===== src/rtl/spsa_cost_unit_if.sv =====
// spsa_cost_unit_if: perceptron/network handshake inputs and cost/error outputs of the cost unit
interface spsa_cost_unit_if #(
    parameter int BITWIDTH = 18,
    parameter int CNT_W    = 16
);
    logic [BITWIDTH-1:0] netOut;
    logic                netOutReady;
    logic                label;
    logic                trainingReady;
    logic [BITWIDTH-1:0] costFunc;
    logic                newCostFunc;
    logic                roundOut;
    logic [CNT_W-1:0]    errCount;
    logic                errValid;
    logic                busy;

    modport master (
        output netOut, netOutReady, label, trainingReady,
        input  costFunc, newCostFunc, roundOut, errCount, errValid, busy
    );

    modport slave (
        input  netOut, netOutReady, label, trainingReady,
        output costFunc, newCostFunc, roundOut, errCount, errValid, busy
    );
endinterface


===== src/rtl/spsa_cost_unit.sv =====
// spsa_cost_unit: sigmoid + squared-error cost difference for SPSA training, with windowed misclassification count
module spsa_cost_unit #(
    parameter int QN       = 6,
    parameter int QM       = 11,
    parameter int BITWIDTH = QN + QM + 1,
    parameter int SCALE_SH = 5,
    parameter int WINDOW   = 1000,
    parameter int CNT_W    = 16
) (
    input logic clock_i,
    input logic reset_ni,
    spsa_cost_unit_if.slave bus
);
    localparam int SW = QM + 1;
    localparam int DW = QM + 2 + SCALE_SH;
    localparam int WW = (DW > BITWIDTH ? DW : BITWIDTH) + 1;
    localparam logic [SW-1:0] ONE = SW'(1) << QM;
    localparam logic [SW-1:0] HALF = SW'(1) << (QM - 1);
    localparam logic [SW-1:0] C_HI = SW'(27) << (QM - 5);
    localparam logic [SW-1:0] C_MID = SW'(5) << (QM - 3);
    localparam logic [BITWIDTH-1:0] XMIN = BITWIDTH'(1) << (BITWIDTH - 1);
    localparam logic [BITWIDTH-1:0] T_HI = BITWIDTH'(5) << QM;
    localparam logic [BITWIDTH-1:0] T_MID = BITWIDTH'(19) << (QM - 3);
    localparam logic [BITWIDTH-1:0] T_LO = BITWIDTH'(1) << QM;
    localparam logic signed [WW-1:0] DMAX = WW'((64'sd1 <<< (BITWIDTH - 1)) - 64'sd1);
    localparam logic signed [WW-1:0] DMIN = ~DMAX;

    typedef enum logic [2:0] {IDLE, SIG_N, SQ_N, WAIT_P, SIG_P, SQ_P, EMIT, WAIT_T} state_t;

    state_t state_q, state_d;
    logic nrdy_q, trdy_q, label_q, new_q, round_q, errv_q;
    logic [BITWIDTH-1:0] x_q, cost_q, a, cost_d;
    logic [SW-1:0] s_q, j_q, jp_q, s_abs, s_d, e_abs, j_d;
    logic [2*SW-1:0] e_sq;
    logic signed [WW-1:0] d_full;
    logic [CNT_W-1:0] acc_q, win_q, err_q, win_n, acc_n;
    logic n_rise, t_rise, miss;

    // Rise detection, piecewise-linear sigmoid, squared error and saturated scaled cost difference
    always_comb begin
        n_rise = bus.netOutReady & ~nrdy_q;
        t_rise = bus.trainingReady & ~trdy_q;
        a = x_q[BITWIDTH-1] ? (x_q == XMIN ? ~XMIN : -x_q) : x_q;
        s_abs = a >= T_HI ? ONE : a >= T_MID ? SW'(a >> 5) + C_HI : a >= T_LO ? SW'(a >> 3) + C_MID : SW'(a >> 2) + HALF;
        s_d = x_q[BITWIDTH-1] ? ONE - s_abs : s_abs;
        e_abs = label_q ? ONE - s_q : s_q;
        e_sq = e_abs * e_abs;
        j_d = SW'(e_sq >> QM);
        d_full = (WW'(jp_q) - WW'(j_q)) <<< SCALE_SH;
        cost_d = d_full > DMAX ? DMAX[BITWIDTH-1:0] : d_full < DMIN ? DMIN[BITWIDTH-1:0] : d_full[BITWIDTH-1:0];
        miss = (s_q >= HALF) != label_q;
        win_n = win_q + CNT_W'(1);
        acc_n = acc_q + CNT_W'(miss);
    end

    // Sequencing: nominal pass, perturbed pass, emit, then wait for the network
    always_comb begin
        state_d = state_q;
        case (state_q)
            IDLE:    state_d = n_rise ? SIG_N : IDLE;
            SIG_N:   state_d = SQ_N;
            SQ_N:    state_d = WAIT_P;
            WAIT_P:  state_d = n_rise ? SIG_P : WAIT_P;
            SIG_P:   state_d = SQ_P;
            SQ_P:    state_d = EMIT;
            EMIT:    state_d = WAIT_T;
            WAIT_T:  state_d = t_rise ? IDLE : WAIT_T;
            default: state_d = IDLE;
        endcase
    end

    // State register
    always_ff @(posedge clock_i or negedge reset_ni) begin
        if (!reset_ni) state_q <= IDLE;
        else state_q <= state_d;
    end

    // Datapath: captures, pipeline registers, strobes and the error window
    always_ff @(posedge clock_i or negedge reset_ni) begin
        if (!reset_ni) begin
            nrdy_q  <= 1'b0;
            trdy_q  <= 1'b0;
            label_q <= 1'b0;
            new_q   <= 1'b0;
            round_q <= 1'b0;
            errv_q  <= 1'b0;
            x_q     <= '0;
            cost_q  <= '0;
            s_q     <= '0;
            j_q     <= '0;
            jp_q    <= '0;
            acc_q   <= '0;
            win_q   <= '0;
            err_q   <= '0;
        end else begin
            nrdy_q <= bus.netOutReady;
            trdy_q <= bus.trainingReady;
            new_q  <= 1'b0;
            errv_q <= 1'b0;
            if ((state_q == IDLE || state_q == WAIT_P) && n_rise) x_q <= bus.netOut;
            if (state_q == IDLE && n_rise) label_q <= bus.label;
            if (state_q == SIG_N || state_q == SIG_P) s_q <= s_d;
            if (state_q == SQ_N) begin
                j_q     <= j_d;
                round_q <= s_q >= HALF;
                if (win_n == CNT_W'(WINDOW)) begin
                    err_q  <= acc_n;
                    errv_q <= 1'b1;
                    acc_q  <= '0;
                    win_q  <= '0;
                end else begin
                    acc_q <= acc_n;
                    win_q <= win_n;
                end
            end
            if (state_q == SQ_P) jp_q <= j_d;
            if (state_q == EMIT) begin
                cost_q <= cost_d;
                new_q  <= 1'b1;
            end
        end
    end

    assign bus.costFunc    = cost_q;
    assign bus.newCostFunc = new_q;
    assign bus.roundOut    = round_q;
    assign bus.errCount    = err_q;
    assign bus.errValid    = errv_q;
    assign bus.busy        = state_q != IDLE;
endmodule

===== src/flat_wrapper.sv =====
// flat-port wrapper written by rule: the top's interface ports become plain ports
module spsa_cost_unit_flat 
#(
    parameter int QN       = 6,
    parameter int QM       = 11,
    parameter int BITWIDTH = QN + QM + 1,
    parameter int SCALE_SH = 5,
    parameter int WINDOW   = 1000,
    parameter int CNT_W    = 16
)
  (clock_i, reset_ni, bus_netOut, bus_netOutReady, bus_label, bus_trainingReady, bus_costFunc, bus_newCostFunc, bus_roundOut, bus_errCount, bus_errValid, bus_busy);
  spsa_cost_unit_if #(.BITWIDTH(BITWIDTH), .CNT_W(CNT_W)) bus_i ();
  input logic clock_i;
  input logic reset_ni;
  input wire logic [$bits(bus_i.netOut)-1:0] bus_netOut;
  input wire logic [$bits(bus_i.netOutReady)-1:0] bus_netOutReady;
  input wire logic [$bits(bus_i.label)-1:0] bus_label;
  input wire logic [$bits(bus_i.trainingReady)-1:0] bus_trainingReady;
  output wire logic [$bits(bus_i.costFunc)-1:0] bus_costFunc;
  output wire logic [$bits(bus_i.newCostFunc)-1:0] bus_newCostFunc;
  output wire logic [$bits(bus_i.roundOut)-1:0] bus_roundOut;
  output wire logic [$bits(bus_i.errCount)-1:0] bus_errCount;
  output wire logic [$bits(bus_i.errValid)-1:0] bus_errValid;
  output wire logic [$bits(bus_i.busy)-1:0] bus_busy;
  assign bus_i.netOut = bus_netOut;
  assign bus_i.netOutReady = bus_netOutReady;
  assign bus_i.label = bus_label;
  assign bus_i.trainingReady = bus_trainingReady;
  assign bus_costFunc = bus_i.costFunc;
  assign bus_newCostFunc = bus_i.newCostFunc;
  assign bus_roundOut = bus_i.roundOut;
  assign bus_errCount = bus_i.errCount;
  assign bus_errValid = bus_i.errValid;
  assign bus_busy = bus_i.busy;
  spsa_cost_unit #(.QN(QN), .QM(QM), .BITWIDTH(BITWIDTH), .SCALE_SH(SCALE_SH), .WINDOW(WINDOW), .CNT_W(CNT_W)) u_core (.clock_i(clock_i), .reset_ni(reset_ni), .bus(bus_i));
endmodule

===== config.mk =====
export PLATFORM = ihp-sg13g2
export DESIGN_NAME = spsa_cost_unit_flat
export DESIGN_NICKNAME = d
export VERILOG_FILES = /design/src/rtl/spsa_cost_unit_if.sv /design/src/rtl/spsa_cost_unit.sv /design/src/flat_wrapper.sv
export SDC_FILE = /design/constraint.sdc
export NUM_CORES = 1
export LEC_CHECK = 0
export ABC_AREA = 0
export BUFFER_PORTS_ARGS = -buffer_cell sg13g2_buf_2
export CORE_MARGIN = 18
export CORE_UTILIZATION = 49
export CTS_BUF_LIST = sg13g2_buf_2
export CTS_CLUSTER_DIAMETER = 120
export CTS_CLUSTER_SIZE = 4
export DETAILED_ROUTE_END_ITERATION = 16
export GPL_ROUTABILITY_DRIVEN = 0
export PLACE_DENSITY = 0.78
export SETUP_SLACK_MARGIN = 0.4
export SKIP_LAST_GASP = 1
export SLEW_MARGIN = 20
export SYNTH_ARGS = -nofsm -noshare
export SYNTH_HDL_FRONTEND = slang
export SYNTH_SLANG_ARGS = --single-unit

===== constraint.sdc =====
create_clock -name clock_i -period 8.3 [get_ports clock_i]
set_clock_uncertainty 0.1 [all_clocks]
set_input_delay 0 -clock clock_i [delete_from_list [all_inputs] [get_ports clock_i]]
set_output_delay 0 -clock clock_i [all_outputs]
set_load 0.05 [all_outputs]

Word-level counts from Yosys, hierarchy flattened --
Cells that the tools add are included.
Word-level totals: register bits 129, input port bits 23, output and inout port bits 38
Operators by class: add/subtract/negate cells 9, $mul 1, magnitude comparators 6, eq/ne operators 10, muxes and demuxes 18, bitwise operators 4, reductions and logical operators 7
Operators with widths (count):
- 18-bit two-way mux | 4
- 12-bit two-way mux | 5
- 12-bit by 11-bit adder with 12-bit output, second input constant | 3
- 16-bit two-way mux | 2
- 3-bit one-hot mux with 8 select lines | 1
- 12-bit subtractor, first input constant | 2
- 12-bit by 12-bit multiplier with 23-bit output | 1
- 19-bit by 18-bit > comparator with 1-bit output, second input constant | 1
- 19-bit by 18-bit less-than comparator with 1-bit output, second input constant | 1
- 18-bit equality test, second input constant | 1
- 18-bit by 12-bit greater-or-equal comparator with 1-bit output, second input constant | 1
- 18-bit by 13-bit greater-or-equal comparator with 1-bit output, second input constant | 1
- 18-bit by 14-bit greater-or-equal comparator with 1-bit output, second input constant | 1
- 18-bit negation | 1
- 16-bit by 1-bit adder with 16-bit output | 1
- 16-bit by 1-bit adder with 16-bit output, second input constant | 1
- 16-bit by 10-bit equality test with 1-bit output, second input constant | 1
- 12-bit by 12-bit subtractor with 13-bit output | 1
- 3-bit equality test, second input constant | 4
- 12-bit by 11-bit greater-or-equal comparator with 1-bit output, second input constant | 1
- 3-bit by 2-bit equality test with 1-bit output, second input constant | 2
- 3-bit two-way mux | 2
- 1-bit two-way mux | 4
- 3-bit by 1-bit equality test with 1-bit output, second input constant | 1
- other kinds (8) | 12

Longest topological paths before layout --
Gate-level depths: netlist (run 1).
word-level depth 9, gate-level depth with buffers 30, depth with buffers taken out 19

Least setup slack after synthesis (run 1) --
No wires, ideal clock.
path kind register to register, from register u_core.s_q[1], to register u_core.jp_q[7], arrival time 3.491 ns, path slack 4.582 ns, stages on the path, launching flop included 26, buffers on the path 6, period minus slack after synthesis 3.718 ns, cells stage by stage dfrbpq_1 -> buf_8 -> or4_1 -> buf_4 -> o21ai_1 -> mux2_1 -> buf_1 -> or3_1 -> buf_1 -> nand2_1 -> xor2_1 -> a21oi_1 -> a22oi_1 -> buf_1 -> xnor2_1 -> xnor2_1 -> xor2_1 -> nor2_2 -> a221oi_1 -> nand4_1 -> a21oi_2 -> o21ai_1 -> a221oi_1 -> buf_4 -> xnor2_1 -> o21ai_1
On the way: longest elaborated chain between the ends 3
RTL lines:
- start, declared | line spsa_cost_unit.sv:33 | logic [SW-1:0] s_q, j_q, jp_q, s_abs, s_d, e_abs, j_d;
- start signal, assigned | line spsa_cost_unit.sv:89 | s_q <= '0;
- start signal, assigned | line spsa_cost_unit.sv:102 | if (state_q == SIG_N || state_q == SIG_P) s_q <= s_d;
- 12-bit subtractor | line spsa_cost_unit.sv:46 | e_abs = label_q ? ONE - s_q : s_q;
- 12-bit two-way mux * | line spsa_cost_unit.sv:46
- 12-bit by 12-bit multiplier with 23-bit output * | line spsa_cost_unit.sv:47 | e_sq = e_abs * e_abs;
- end signal, assigned | line spsa_cost_unit.sv:116 | if (state_q == SQ_P) jp_q <= j_d;
- end, declared | line spsa_cost_unit.sv:33
Every way passes the cells marked *; elsewhere a longest branch is shown, timed or not. A chain may end at the register's enable or synchronous reset.

Worst setup path after layout (run 1) --
from register u_core.s_q[1], to register u_core.jp_q[8]
The elaborated chain is that of the path after synthesis.

==> impl_metrics.json, run 1 <==
{
  "cp_num_cells": 23,
  "instances_no_fill": 2015,
  "clock.fmax_mhz": 209,
  "synth.area.mux_share_pct": 3.68,
  "violations": "max-fanout violations",
  "first_pass_iters": 5,
  "cts_tree": "done",
  "crit_family": "simple AND/OR/NAND/NOR gates",
  "metal4RoutedLength_um": 3560,
  "syn_area_per_cell_um2": 12.2,
  "slew-limit-headroom_pct": 81.4,
  "core-area_mm2": 0.0486,
  "timing.rr.start": "u_core.s_q[1]$_DFFE_PN0P_",
  "drtAntennaViolNets": 0,
  "drv_fanout": 1,
  "ys_seq_area_share_pct": 25.1,
  "cts_root_buf": "buf_2",
  "status": "complete, but fails checks",
  "drive_above_1_share_pct": 5.76,
  "clkSlewWorstSetupHoldPaths_ns": 0.05,
  "crit_type": "reg -> reg",
  "n_fill_cell": 2887,
  "diodes": 0,
  "critPathMaxFanout": 8,
  "worst_pin_slew_ns": 0.466,
  "fin_util_pct": 50.9,
  "arrival_ns": 4.98,
  "drt_first_iter_violations": 1051,
  "startpoint": "u_core.s_q[1]$_DFFE_PN0P_",
  "die_h_um": 258,
  "drc": 0,
  "r2r_end": "u_core.jp_q[8]$_DFFE_PN0P_",
  "netlist_area_mm2": 0.0242,
  "grt_overflow": 0,
  "cp-start-kind": "flip-flop",
  "grt_pass1_wl_um": 79800,
  "period_minus_slack_ns": 4.79,
  "yosysWarnings": 1,
  "grt.total_usage_pct": 9.58,
  "initial_core_util_pct": 49.7,
  "layout_common_cells": "o21ai_1 (254), nand2_1 (207), buf_1 (151)",
  "clock-sinks": 124,
  "dp.cells": 1918,
  "endpoint": "u_core.jp_q[8]$_DFFE_PN0P_",
  "worstRegToRegCells": 23,
  "yosysUniqueCellTypes": 35,
  "hold_buffers": 32,
  "dp_hpwl_um": 38300,
  "io_pins": 61,
  "routed_wl_um": 49300,
  "maxCapViolations": 0,
  "portBuffers": 55,
  "hold_path.class": "in -> reg",
  "cts_buffers": 49,
  "antenna_found_initial": 0,
  "area_growth_syn_to_layout_pct": 2.49,
  "die_area_mm2": 0.0666,
  "vias_per_cell": 6.92,
  "synth_largest_area_cell": "dfrbpq_1",
  "post-cts-setup-buffers": 0,
  "r2r_setup_slack_ns": 3.51,
  "slowest_stage": "a221oi_1",
  "regArea_mm2": 0.00607,
  "slowest_delay_ns": 0.37,
  "synthFlopType": "dfrbpq_1",
  "row_count": 58,
  "synth_top_area_share_pct": 25.1,
  "tns_ns": 0,
  "cts-resized-gates": 0,
  "grt_max_degree": 17,
  "worstPathRequired_ns": 8.49,
  "rsz0062_at_grt": "false",
  "worstSetupEndpointType": "flip-flop",
  "syn_inst": 1982,
  "clk_latency_ns": 0.43,
  "cts_max_level": 5,
  "multi_input_area_mm2": 0.0156,
  "synth_comb_area_leader": "simple AND/OR/NAND/NOR gates",
  "vias": 13900,
  "timing.final.crit_share_pct": 57.7,
  "synth.top_cells.by_area": "dfrbpq_1 (25%), o21ai_1 (9.5%), xnor2_1 (7.5%), buf_1 (6.9%), nand2_1 (6.2%)",
  "finalSetupViolCount": 0,
  "wl_per_cell_um": 24.5,
  "synth-simple-area-share_pct": 27.8,
  "num_tap_cells": 0,
  "die_w_um": 258,
  "crit_chain": "buf_1 -> or4_1 -> buf_1 -> o21ai_1 -> xnor2_1 -> buf_1 -> nand4_1 -> a21o_1 -> and4_1 -> o21ai_1 -> nand3_1 -> buf_1 -> mux2_1 -> nor4_1 -> and4_1 -> nor4_1 -> nor4_2 -> nand4_1 -> a21oi_2 -> o21ai_1 -> a221oi_1 -> or4_1 -> nand4_1",
  "wl_metal3_um": 20900,
  "critPathBufInv": 4,
  "grt_pass1_vias": 13200,
  "drt-metal2-wl_um": 24700,
  "synth_compound_area_share_pct": 22.1,
  "mostFrequentLayoutCell": "o21ai_1",
  "hold_viol": 0,
  "slew_violations": 0,
  "clk_path_buf_depth": 3,
  "fin_nets": 2036,
  "crit_top_cell": "buf_1",
  "synth_xor_xnor_area_share_pct": 10.8,
  "synth-seq-cells": 124
}
[through the flow]
step / hold WS [ns] / instance area, µm² / worst slack (ns)
detailed placement: -0.00174 / 23600 / 3.62
CTS: 0.00104 / 24600 / 3.61
global placement: -0.00259 / 23600 / 3.79
global route: 0.0676 / 24800 / 3.12
finish: 0.138 / 24800 / 3.51
floorplan: -0.0678 / 24200 / 4.58
[worst min-delay path by stage]
stage	startpoint	end	slack (ns)	cells after the start
floorplan	bus_netOutReady	u_core.nrdy_q$_DFF_PN0_	-0.07	0
global placement	bus_netOutReady	u_core.nrdy_q$_DFF_PN0_	-0.003	1
detailed placement	bus_netOutReady	u_core.nrdy_q$_DFF_PN0_	-0.002	1
CTS	bus_netOut[6]	u_core.x_q[6]$_DFFE_PN0P_	0.001	3
global route	bus_trainingReady	u_core.state_q[2]$_DFF_PN0_	0.07	5
finish	bus_trainingReady	u_core.state_q[2]$_DFF_PN0_	0.14	5
[state kept, by name (all words and copies together), names as in the netlist]
signal,count
u_core.j_q,12
u_core.bus.errCount,16
u_core.bus.errValid,1
u_core.s_q,12
u_core.bus.roundOut,1
u_core.bus.newCostFunc,1
u_core.win_q,16
u_core.trdy_q,1
u_core.state_q,3
u_core.x_q,18
u_core.acc_q,16
u_core.nrdy_q,1
u_core.jp_q,12
u_core.bus.costFunc,13
u_core.label_q,1
[kinds of logic after synthesis]
| group | after synthesis |
|---|---|
| DFF | 124 |
| and+or+nand+nor | 763 |
| muxes | 49 |
| AOI/OAI and AO/OA | 535 |
| buffers and inverters | 330 |
| other | 1 |
| xor gates and xnor gates | 180 |
[layout make-up]
cell class	instances	area share (%)
timing repair buffer	250	9.34
tie	5	0.147
sequential	124	24.5
clock inverter	4	0.0879
clock buffer	49	1.80
multi-input combinational	1527	62.9
inverter	56	1.24
[worst register-to-register path, stage delays in order (launching register included)]
cell	delay [ns]
dfrbpq_1	0.18
buf_1	0.14
or4_1	0.31
buf_1	0.20
o21ai_1	0.20
xnor2_1	0.24
buf_1	0.22
nand4_1	0.24
a21o_1	0.23
and4_1	0.13
o21ai_1	0.08
nand3_1	0.24
buf_1	0.21
mux2_1	0.16
nor4_1	0.21
and4_1	0.24
nor4_1	0.07
nor4_2	0.20
nand4_1	0.17
a21oi_2	0.16
o21ai_1	0.13
a221oi_1	0.37
or4_1	0.17
nand4_1	0.09
[cell usage after synthesis (25+ instances only)]
master and count:
a21o_1 38, a221oi_1 45, a22oi_1 46, nor2_1 139
and2_1 53, nor4_1 25, buf_2 28, nor2b_1 36
mux2_1 49, a21oi_1 149, nand2_1 207, nand3_1 79
nor3_1 52, buf_1 229, o21ai_1 254, xnor2_1 125
dfrbpq_1 124, xor2_1 55, nand2b_1 34, or2_1 35
inv_1 55
[per-layer routing]
metal   vias up  share of wire, %  global-route usage [%]
Metal5        -              0.20                       0
Metal4       14               7.2                   0.501
Metal3      663                42                    14.5
Metal2     6390                50                    24.4
Metal1     6876                 -                       -
Power of run 1 is not shown: default switching activity piles up to over one toggle a cycle in this logic, so the estimate is an artifact.
==> inputs of run 2 (changes only) <==
--- a/config.mk
+++ b/config.mk
@@ -5,7 +5,7 @@
 export SDC_FILE = /design/constraint.sdc
 export NUM_CORES = 1
 export LEC_CHECK = 0
-export ABC_AREA = 0
+export ABC_AREA = 1
 export BUFFER_PORTS_ARGS = -buffer_cell sg13g2_buf_2
 export CORE_MARGIN = 18
 export CORE_UTILIZATION = 49
@@ -14,7 +14,7 @@
 export CTS_CLUSTER_SIZE = 4
 export DETAILED_ROUTE_END_ITERATION = 16
 export GPL_ROUTABILITY_DRIVEN = 0
-export PLACE_DENSITY = 0.78
+export PLACE_DENSITY = 0.79
 export SETUP_SLACK_MARGIN = 0.4
 export SKIP_LAST_GASP = 1
 export SLEW_MARGIN = 20
==> constraint.sdc (replaced) <==
create_clock -name clock_i -period 4.95 [get_ports clock_i]
set_clock_uncertainty 0.1 [all_clocks]
set_input_delay 0 -clock clock_i [delete_from_list [all_inputs] [get_ports clock_i]]
set_output_delay 0 -clock clock_i [all_outputs]
set_load 0.05 [all_outputs]
==> run 2 against run 1 <==
- the flow still finishes with violations (max-fanout violations)
- global-route usage fell by 1.6 points
- area after synthesis fell by 21%
- die area decreased by 19%
- flip-flop and latch count unchanged
- via count decreased by 28%
- synthesized cell count is 21% lower
- critical path depth grew 13
- highest routed layer unchanged
- register-to-register slack worse by 2.4 ns
- cell count decreased by 14%
- hold slack got worse by 0.11 ns
- setup slack lost 2.4 ns
- sequential share of layout area is 4.9 points higher
==> impl_metrics.json, run 2 <==
{
  "status": "complete, but fails checks",
  "violations": "max-fanout violations",
  "initial_core_util_pct": 50.2,
  "slowest_stage": "nand3_1",
  "area_growth_syn_to_layout_pct": 8.51,
  "global_route.usage.metal3_pct": 12.2,
  "worst_pin_slew_ns": 0.684,
  "yosys-top-cells-count": "nand2_1 (297), inv_1 (188), nor2_1 (178), nand3_1 (139), xnor2_1 (132)",
  "cts_tree": "done",
  "drtAntennaViolNets": 0,
  "cp-start-kind": "flip-flop",
  "arrival_ns": 4.02,
  "regMostFlops": "u_core.x_q",
  "grt_max_degree": 17,
  "yosysUniqueCellTypes": 37,
  "syn_area_per_cell_um2": 12.1,
  "grt_pass1_vias": 9540,
  "fin_area_mm2": 0.0206,
  "grt-busiest-layer": "Metal2",
  "grt_overflow": 0,
  "die_area_mm2": 0.0542,
  "grt.total_usage_pct": 7.94,
  "clock.fmax_mhz": 261,
  "timing.rr.start": "u_core.s_q[1]$_DFFE_PN0P_",
  "row_count": 51,
  "synth_largest_area_cell": "dfrbpq_1",
  "drive_above_1_share_pct": 11.7,
  "pre_cts_slack_ns": 1.12,
  "synth_top_area_share_pct": 32.0,
  "die_w_um": 233,
  "timing.final.crit_share_pct": 77.3,
  "cts_max_level": 5,
  "fin_util_pct": 54.5,
  "hold_depth": 4,
  "diodes": 0,
  "netlist_area_mm2": 0.0190,
  "place_area_mm2": 0.0195,
  "die_h_um": 233,
  "slew-limit-headroom_pct": 72.7,
  "vias_per_cell": 5.78,
  "worstRegToRegCells": 36,
  "drt_first_iter_violations": 483,
  "portBuffers": 55,
  "rsz0062_at_grt": "false",
  "wl_per_cell_um": 19.4,
  "drc": 0,
  "num_tap_cells": 0,
  "dp_hpwl_um": 25800,
  "core-area_mm2": 0.0378,
  "mostFrequentLayoutCell": "nand2_1",
  "period_minus_slack_ns": 3.83,
  "cts-resized-gates": 0,
  "cts_root_buf": "buf_2",
  "r2r_setup_slack_ns": 1.12,
  "finalSetupViolCount": 0,
  "hold_end": "u_core.x_q[2]$_DFFE_PN0P_",
  "slew_violations": 0,
  "routed_wl_um": 33400,
  "largest_register_ffs": 18,
  "crit_top_cell": "nand2_1",
  "critPathMaxFanout": 6,
  "hold_path.class": "in -> reg",
  "metal2_usage_pct": 20.4,
  "tns_ns": 0,
  "antenna_found_initial": 0,
  "yosysWarnings": 1,
  "io_pins": 61,
  "min_from": "bus_netOut[2]",
  "crit_type": "reg -> reg",
  "hold_viol": 0,
  "clk_latency_ns": 0.42,
  "synth.top_cells.by_area": "dfrbpq_1 (32%), nand2_1 (11%), xnor2_1 (10%), nor2_1 (6.8%), nand3_1 (6.6%)",
  "synth-seq-cells": 124,
  "fin_nets": 1748,
  "clk_path_buf_depth": 3,
  "synthFlopType": "dfrbpq_1",
  "r2r_end": "u_core.jp_q[8]$_DFFE_PN0P_",
  "clkSlewWorstSetupHoldPaths_ns": 0.07,
  "worstPathRequired_ns": 5.14,
  "worst_slack_ns": 1.12,
  "cts_buffers": 49,
  "ys_seq_area_share_pct": 32.0,
  "grt_pass1_wl_um": 54100,
  "drv_fanout": 1,
  "vias": 9984,
  "slowest_delay_ns": 0.22,
  "first_pass_iters": 4,
  "synth_most_common_cell": "nand2_1",
  "syn_inst": 1567,
  "metal4_usage_pct": 0.0401,
  "maxCapViolations": 0,
  "clock-sinks": 124,
  "worstSetupEndpointType": "flip-flop",
  "layout_common_cells": "nand2_1 (297), inv_1 (192), nor2_1 (178)"
}
run 2: cell types whose count changed after synthesis, sizes merged, moves of 39 or more:
cell | previous run | this run
o21ai | 254 | 90
nand2 | 207 | 351
buf | 274 | 44
a22oi | 46 | 5
nand3 | 79 | 139
a221oi | 45 | 1
nor2 | 144 | 193
and2 | 53 | 14
nor3 | 53 | 13
inv | 56 | 197
run 2: repair_timing:
item                                   in CTS  in global routing
setup buffers                               0                  0
hold buffers                               30                  7
endpoints found under the hold margin      44                  7
run 2: layout make-up:
cell class | count | area (µm²)
tie cells | 5 | 36.3
multi-input cells | 1201 | 11400
fillers | 2226 | 17200
flip-flops and latches | 124 | 6070
clock inverters | 4 | 21.8
inverters | 197 | 1100
clock buffers | 49 | 445
repair buffers | 147 | 1500
run 2: how the worst max path moves through the flow:
stage                         startpoint  slack, ns                         end
2_1_floorplan  u_core.s_q[0]$_DFFE_PN0P_       1.70   u_core.j_q[8]$_DFFE_PN0P_
3_3_place_gp   u_core.s_q[1]$_DFFE_PN0P_       1.21  u_core.jp_q[8]$_DFFE_PN0P_
3_5_place_dp   u_core.s_q[1]$_DFFE_PN0P_       1.12  u_core.jp_q[9]$_DFFE_PN0P_
4_1_cts        u_core.s_q[1]$_DFFE_PN0P_       1.10  u_core.jp_q[9]$_DFFE_PN0P_
5_1_grt        u_core.s_q[1]$_DFFE_PN0P_       0.60  u_core.jp_q[9]$_DFFE_PN0P_
6_report       u_core.s_q[1]$_DFFE_PN0P_       1.12  u_core.jp_q[8]$_DFFE_PN0P_
run 2: through the flow:
stage                     hold WS (ns)  instances
after floorplan                -0.0678       1571
after detailed placement       0.00324       1637
after CTS                      0.00195       1720
after global routing           -0.0115       1727
after global placement         0.00141       1637
final                           0.0229       1727
run 2: cell families after synthesis:
kind of cell | count (synthesis) | synth area share, %
XOR/XNOR | 165 | 12.6
buffers and inverters | 241 | 7.77
AO/OA/AOI/OAI | 220 | 11.0
multiplexers | 19 | 1.81
flip-flops | 124 | 32.0
other | 1 | 0.0382
AND/OR/NAND/NOR | 797 | 34.8
run 2: routing by layer:
layer	share of wire [%]	routed length (µm)
Metal4	4.3	1430
Metal5	0.11	36
Metal3	41	13700
Metal2	55	18200
run 2: worst max-delay path: cells and delay by family, from the launching register on:
kind	cells	cell delay, ns
compound gates	2	0.28
simple gates	33	2.96
flops	1	0.21
buf+inv	1	0.17
Power of run 2 is left out for the same reason.
==> inputs of run 3 (changes only) <==
--- a/config.mk
+++ b/config.mk
@@ -14,7 +14,7 @@
 export CTS_CLUSTER_SIZE = 4
 export DETAILED_ROUTE_END_ITERATION = 16
 export GPL_ROUTABILITY_DRIVEN = 0
-export PLACE_DENSITY = 0.79
+export PLACE_DENSITY = 0.81
 export SETUP_SLACK_MARGIN = 0.4
 export SKIP_LAST_GASP = 1
 export SLEW_MARGIN = 20
==> constraint.sdc (replaced) <==
create_clock -name clock_i -period 3.1 [get_ports clock_i]
set_clock_uncertainty 0.1 [all_clocks]
set_input_delay 0 -clock clock_i [delete_from_list [all_inputs] [get_ports clock_i]]
set_output_delay 0 -clock clock_i [all_outputs]
set_load 0.05 [all_outputs]
==> run 3 against run 2 <==
- the flow finishes with violations (max-fanout violations, negative setup slack)
- largest cell class unchanged
- utilization increased by 12 points
- fmax is 2.1% higher
- die area stayed put
- hold slack better by 0.019 ns
- critical path depth shrank 2
- register-to-register slack lost 1.8 ns
- non-clock buffer count increased by 503
- wire length rose by 30%
==> impl_metrics.json, run 3 (synthesis results as in run 2) <==
{
  "timing.final.crit_share_pct": 121,
  "startpoint": "u_core.x_q[2]$_DFFE_PN0P_",
  "timing.rr.start": "u_core.x_q[2]$_DFFE_PN0P_",
  "drt-metal2-wl_um": 23100,
  "layout_common_cells": "buf_1 (518), nand2_1 (234), inv_1 (185)",
  "cts_root_buf": "buf_2",
  "maxCapViolations": 0,
  "critPathMaxFanout": 6,
  "clkSlewWorstSetupHoldPaths_ns": 0.06,
  "crit_type": "reg -> reg",
  "slew_violations": 0,
  "dp_hpwl_um": 28400,
  "multi_input_area_mm2": 0.0119,
  "drt_first_iter_violations": 935,
  "row_count": 51,
  "clk_path_buf_depth": 3,
  "die_w_um": 233,
  "grt_pass1_vias": 11300,
  "hold_path.class": "in -> reg",
  "drc": 0,
  "violations": "max-fanout violations, negative setup slack",
  "antenna_found_initial": 0,
  "worstPathRequired_ns": 3.29,
  "fin_area_mm2": 0.0250,
  "cts_tree": "done",
  "regMostFlops": "u_core.x_q",
  "status": "complete, but fails checks",
  "grt_max_degree": 17,
  "wl_metal3_um": 16100,
  "arrival_ns": 3.94,
  "rsz0062_at_grt": "true",
  "fin_nets": 2251,
  "slowest_stage": "nand4_1",
  "regArea_mm2": 0.00608,
  "crit_top_cell": "buf_1",
  "io_pins": 61,
  "die_area_mm2": 0.0542,
  "clk_latency_ns": 0.44,
  "cts_max_level": 5,
  "place_area_mm2": 0.0219,
  "timing.hold.ws_ns": 0.0421,
  "cp-start-kind": "flip-flop",
  "drv_fanout": 1,
  "cts_buffers": 49,
  "clock-sinks": 124,
  "period_minus_slack_ns": 3.75,
  "worst_slack_ns": -0.650,
  "grt.total_usage_pct": 9.52,
  "hold_viol": 0,
  "worst_pin_slew_ns": 0.575,
  "drtAntennaViolNets": 0,
  "slew-limit-headroom_pct": 77.1,
  "pre_cts_slack_ns": -0.327,
  "largest_register_ffs": 18,
  "drive_above_1_share_pct": 16.9,
  "min_from": "bus_label",
  "grt_pass1_wl_um": 64800,
  "initial_core_util_pct": 50.2,
  "vias": 12300,
  "diodes": 0,
  "first_pass_iters": 5,
  "finalSetupViolCount": 34,
  "vias_per_cell": 5.53,
  "die_h_um": 233,
  "core-area_mm2": 0.0378,
  "metal4RoutedLength_um": 4370,
  "routed_wl_um": 43600,
  "worstSetupEndpointType": "flip-flop",
  "clock.fmax_mhz": 267,
  "top_layer": "Metal5",
  "portBuffers": 55,
  "slowest_delay_ns": 0.23,
  "grt_overflow": 0,
  "area_growth_syn_to_layout_pct": 31.6,
  "num_tap_cells": 0,
  "mostFrequentLayoutCell": "buf_1",
  "tns_ns": -13.88,
  "n_fill_cell": 1867,
  "wl_per_cell_um": 19.5
}
## run 3: per-stage QoR
| step | util (%) | std cells |
|---|---|---|
| 2_1_floorplan | - | 1571 |
| 3_3_place_gp | 57.9 | 1936 |
| 3_5_place_dp | 57.9 | 1936 |
| 4_1_cts | 63.7 | 2158 |
| 5_1_grt | 66.1 | 2231 |
| 6_report | 66.1 | 2231 |
## run 3: cell type report
class / count / share of cell area (%)
clock buffers: 50 / 1.81
clock inverters: 4 / 0.0871
inverters: 197 / 4.52
multi-input cells: 1201 / 47.7
flip-flops and latches: 124 / 24.3
tie cells: 5 / 0.145
repair buffers: 650 / 21.4
## run 3: repair_timing
action | 4_1_cts | 5_1_grt
endpoints found under the hold margin | 55 | 6
gates resized for setup | 60 | 72
pin swaps | 65 | 82
setup buffers | 138 | 67
gates cloned | 0 | 0
hold buffers | 30 | 6
endpoints found under the setup margin | 64 | 70
## run 3: critical path: cells and delay by family (launching register included)
family                 cells  cell delay [ns]
XOR/XNOR                   1             0.12
buffers and inverters     17             1.29
flip-flops                 1             0.21
AO/OA/AOI/OAI              3             0.26
AND/OR/NAND/NOR           13             1.64
## run 3: final timing paths
kind	endpoint	slack (ns)	depth (start not counted)
min in group asynchronous	u_core.bus.roundOut$_DFFE_PN0P_	0.14	2
worst min register to register	u_core.win_q[2]$_DFFE_PN0P_	0.19	2
worst max-delay path	u_core.s_q[9]$_DFFE_PN0P_	-0.65	34
worst max register to register	u_core.s_q[9]$_DFFE_PN0P_	-0.65	34
worst min-delay path	u_core.label_q$_DFFE_PN0P_	0.04	4
max in group asynchronous	u_core.jp_q[3]$_DFFE_PN0P_	2.00	5
## run 3: routing by layer
layer	GRT usage, %	up-vias
Metal1	-	6376
Metal2	25.6	5342
Metal3	13.3	609
Metal4	0.602	6
Metal5	0	-
Power of run 3 is left out for the same reason.
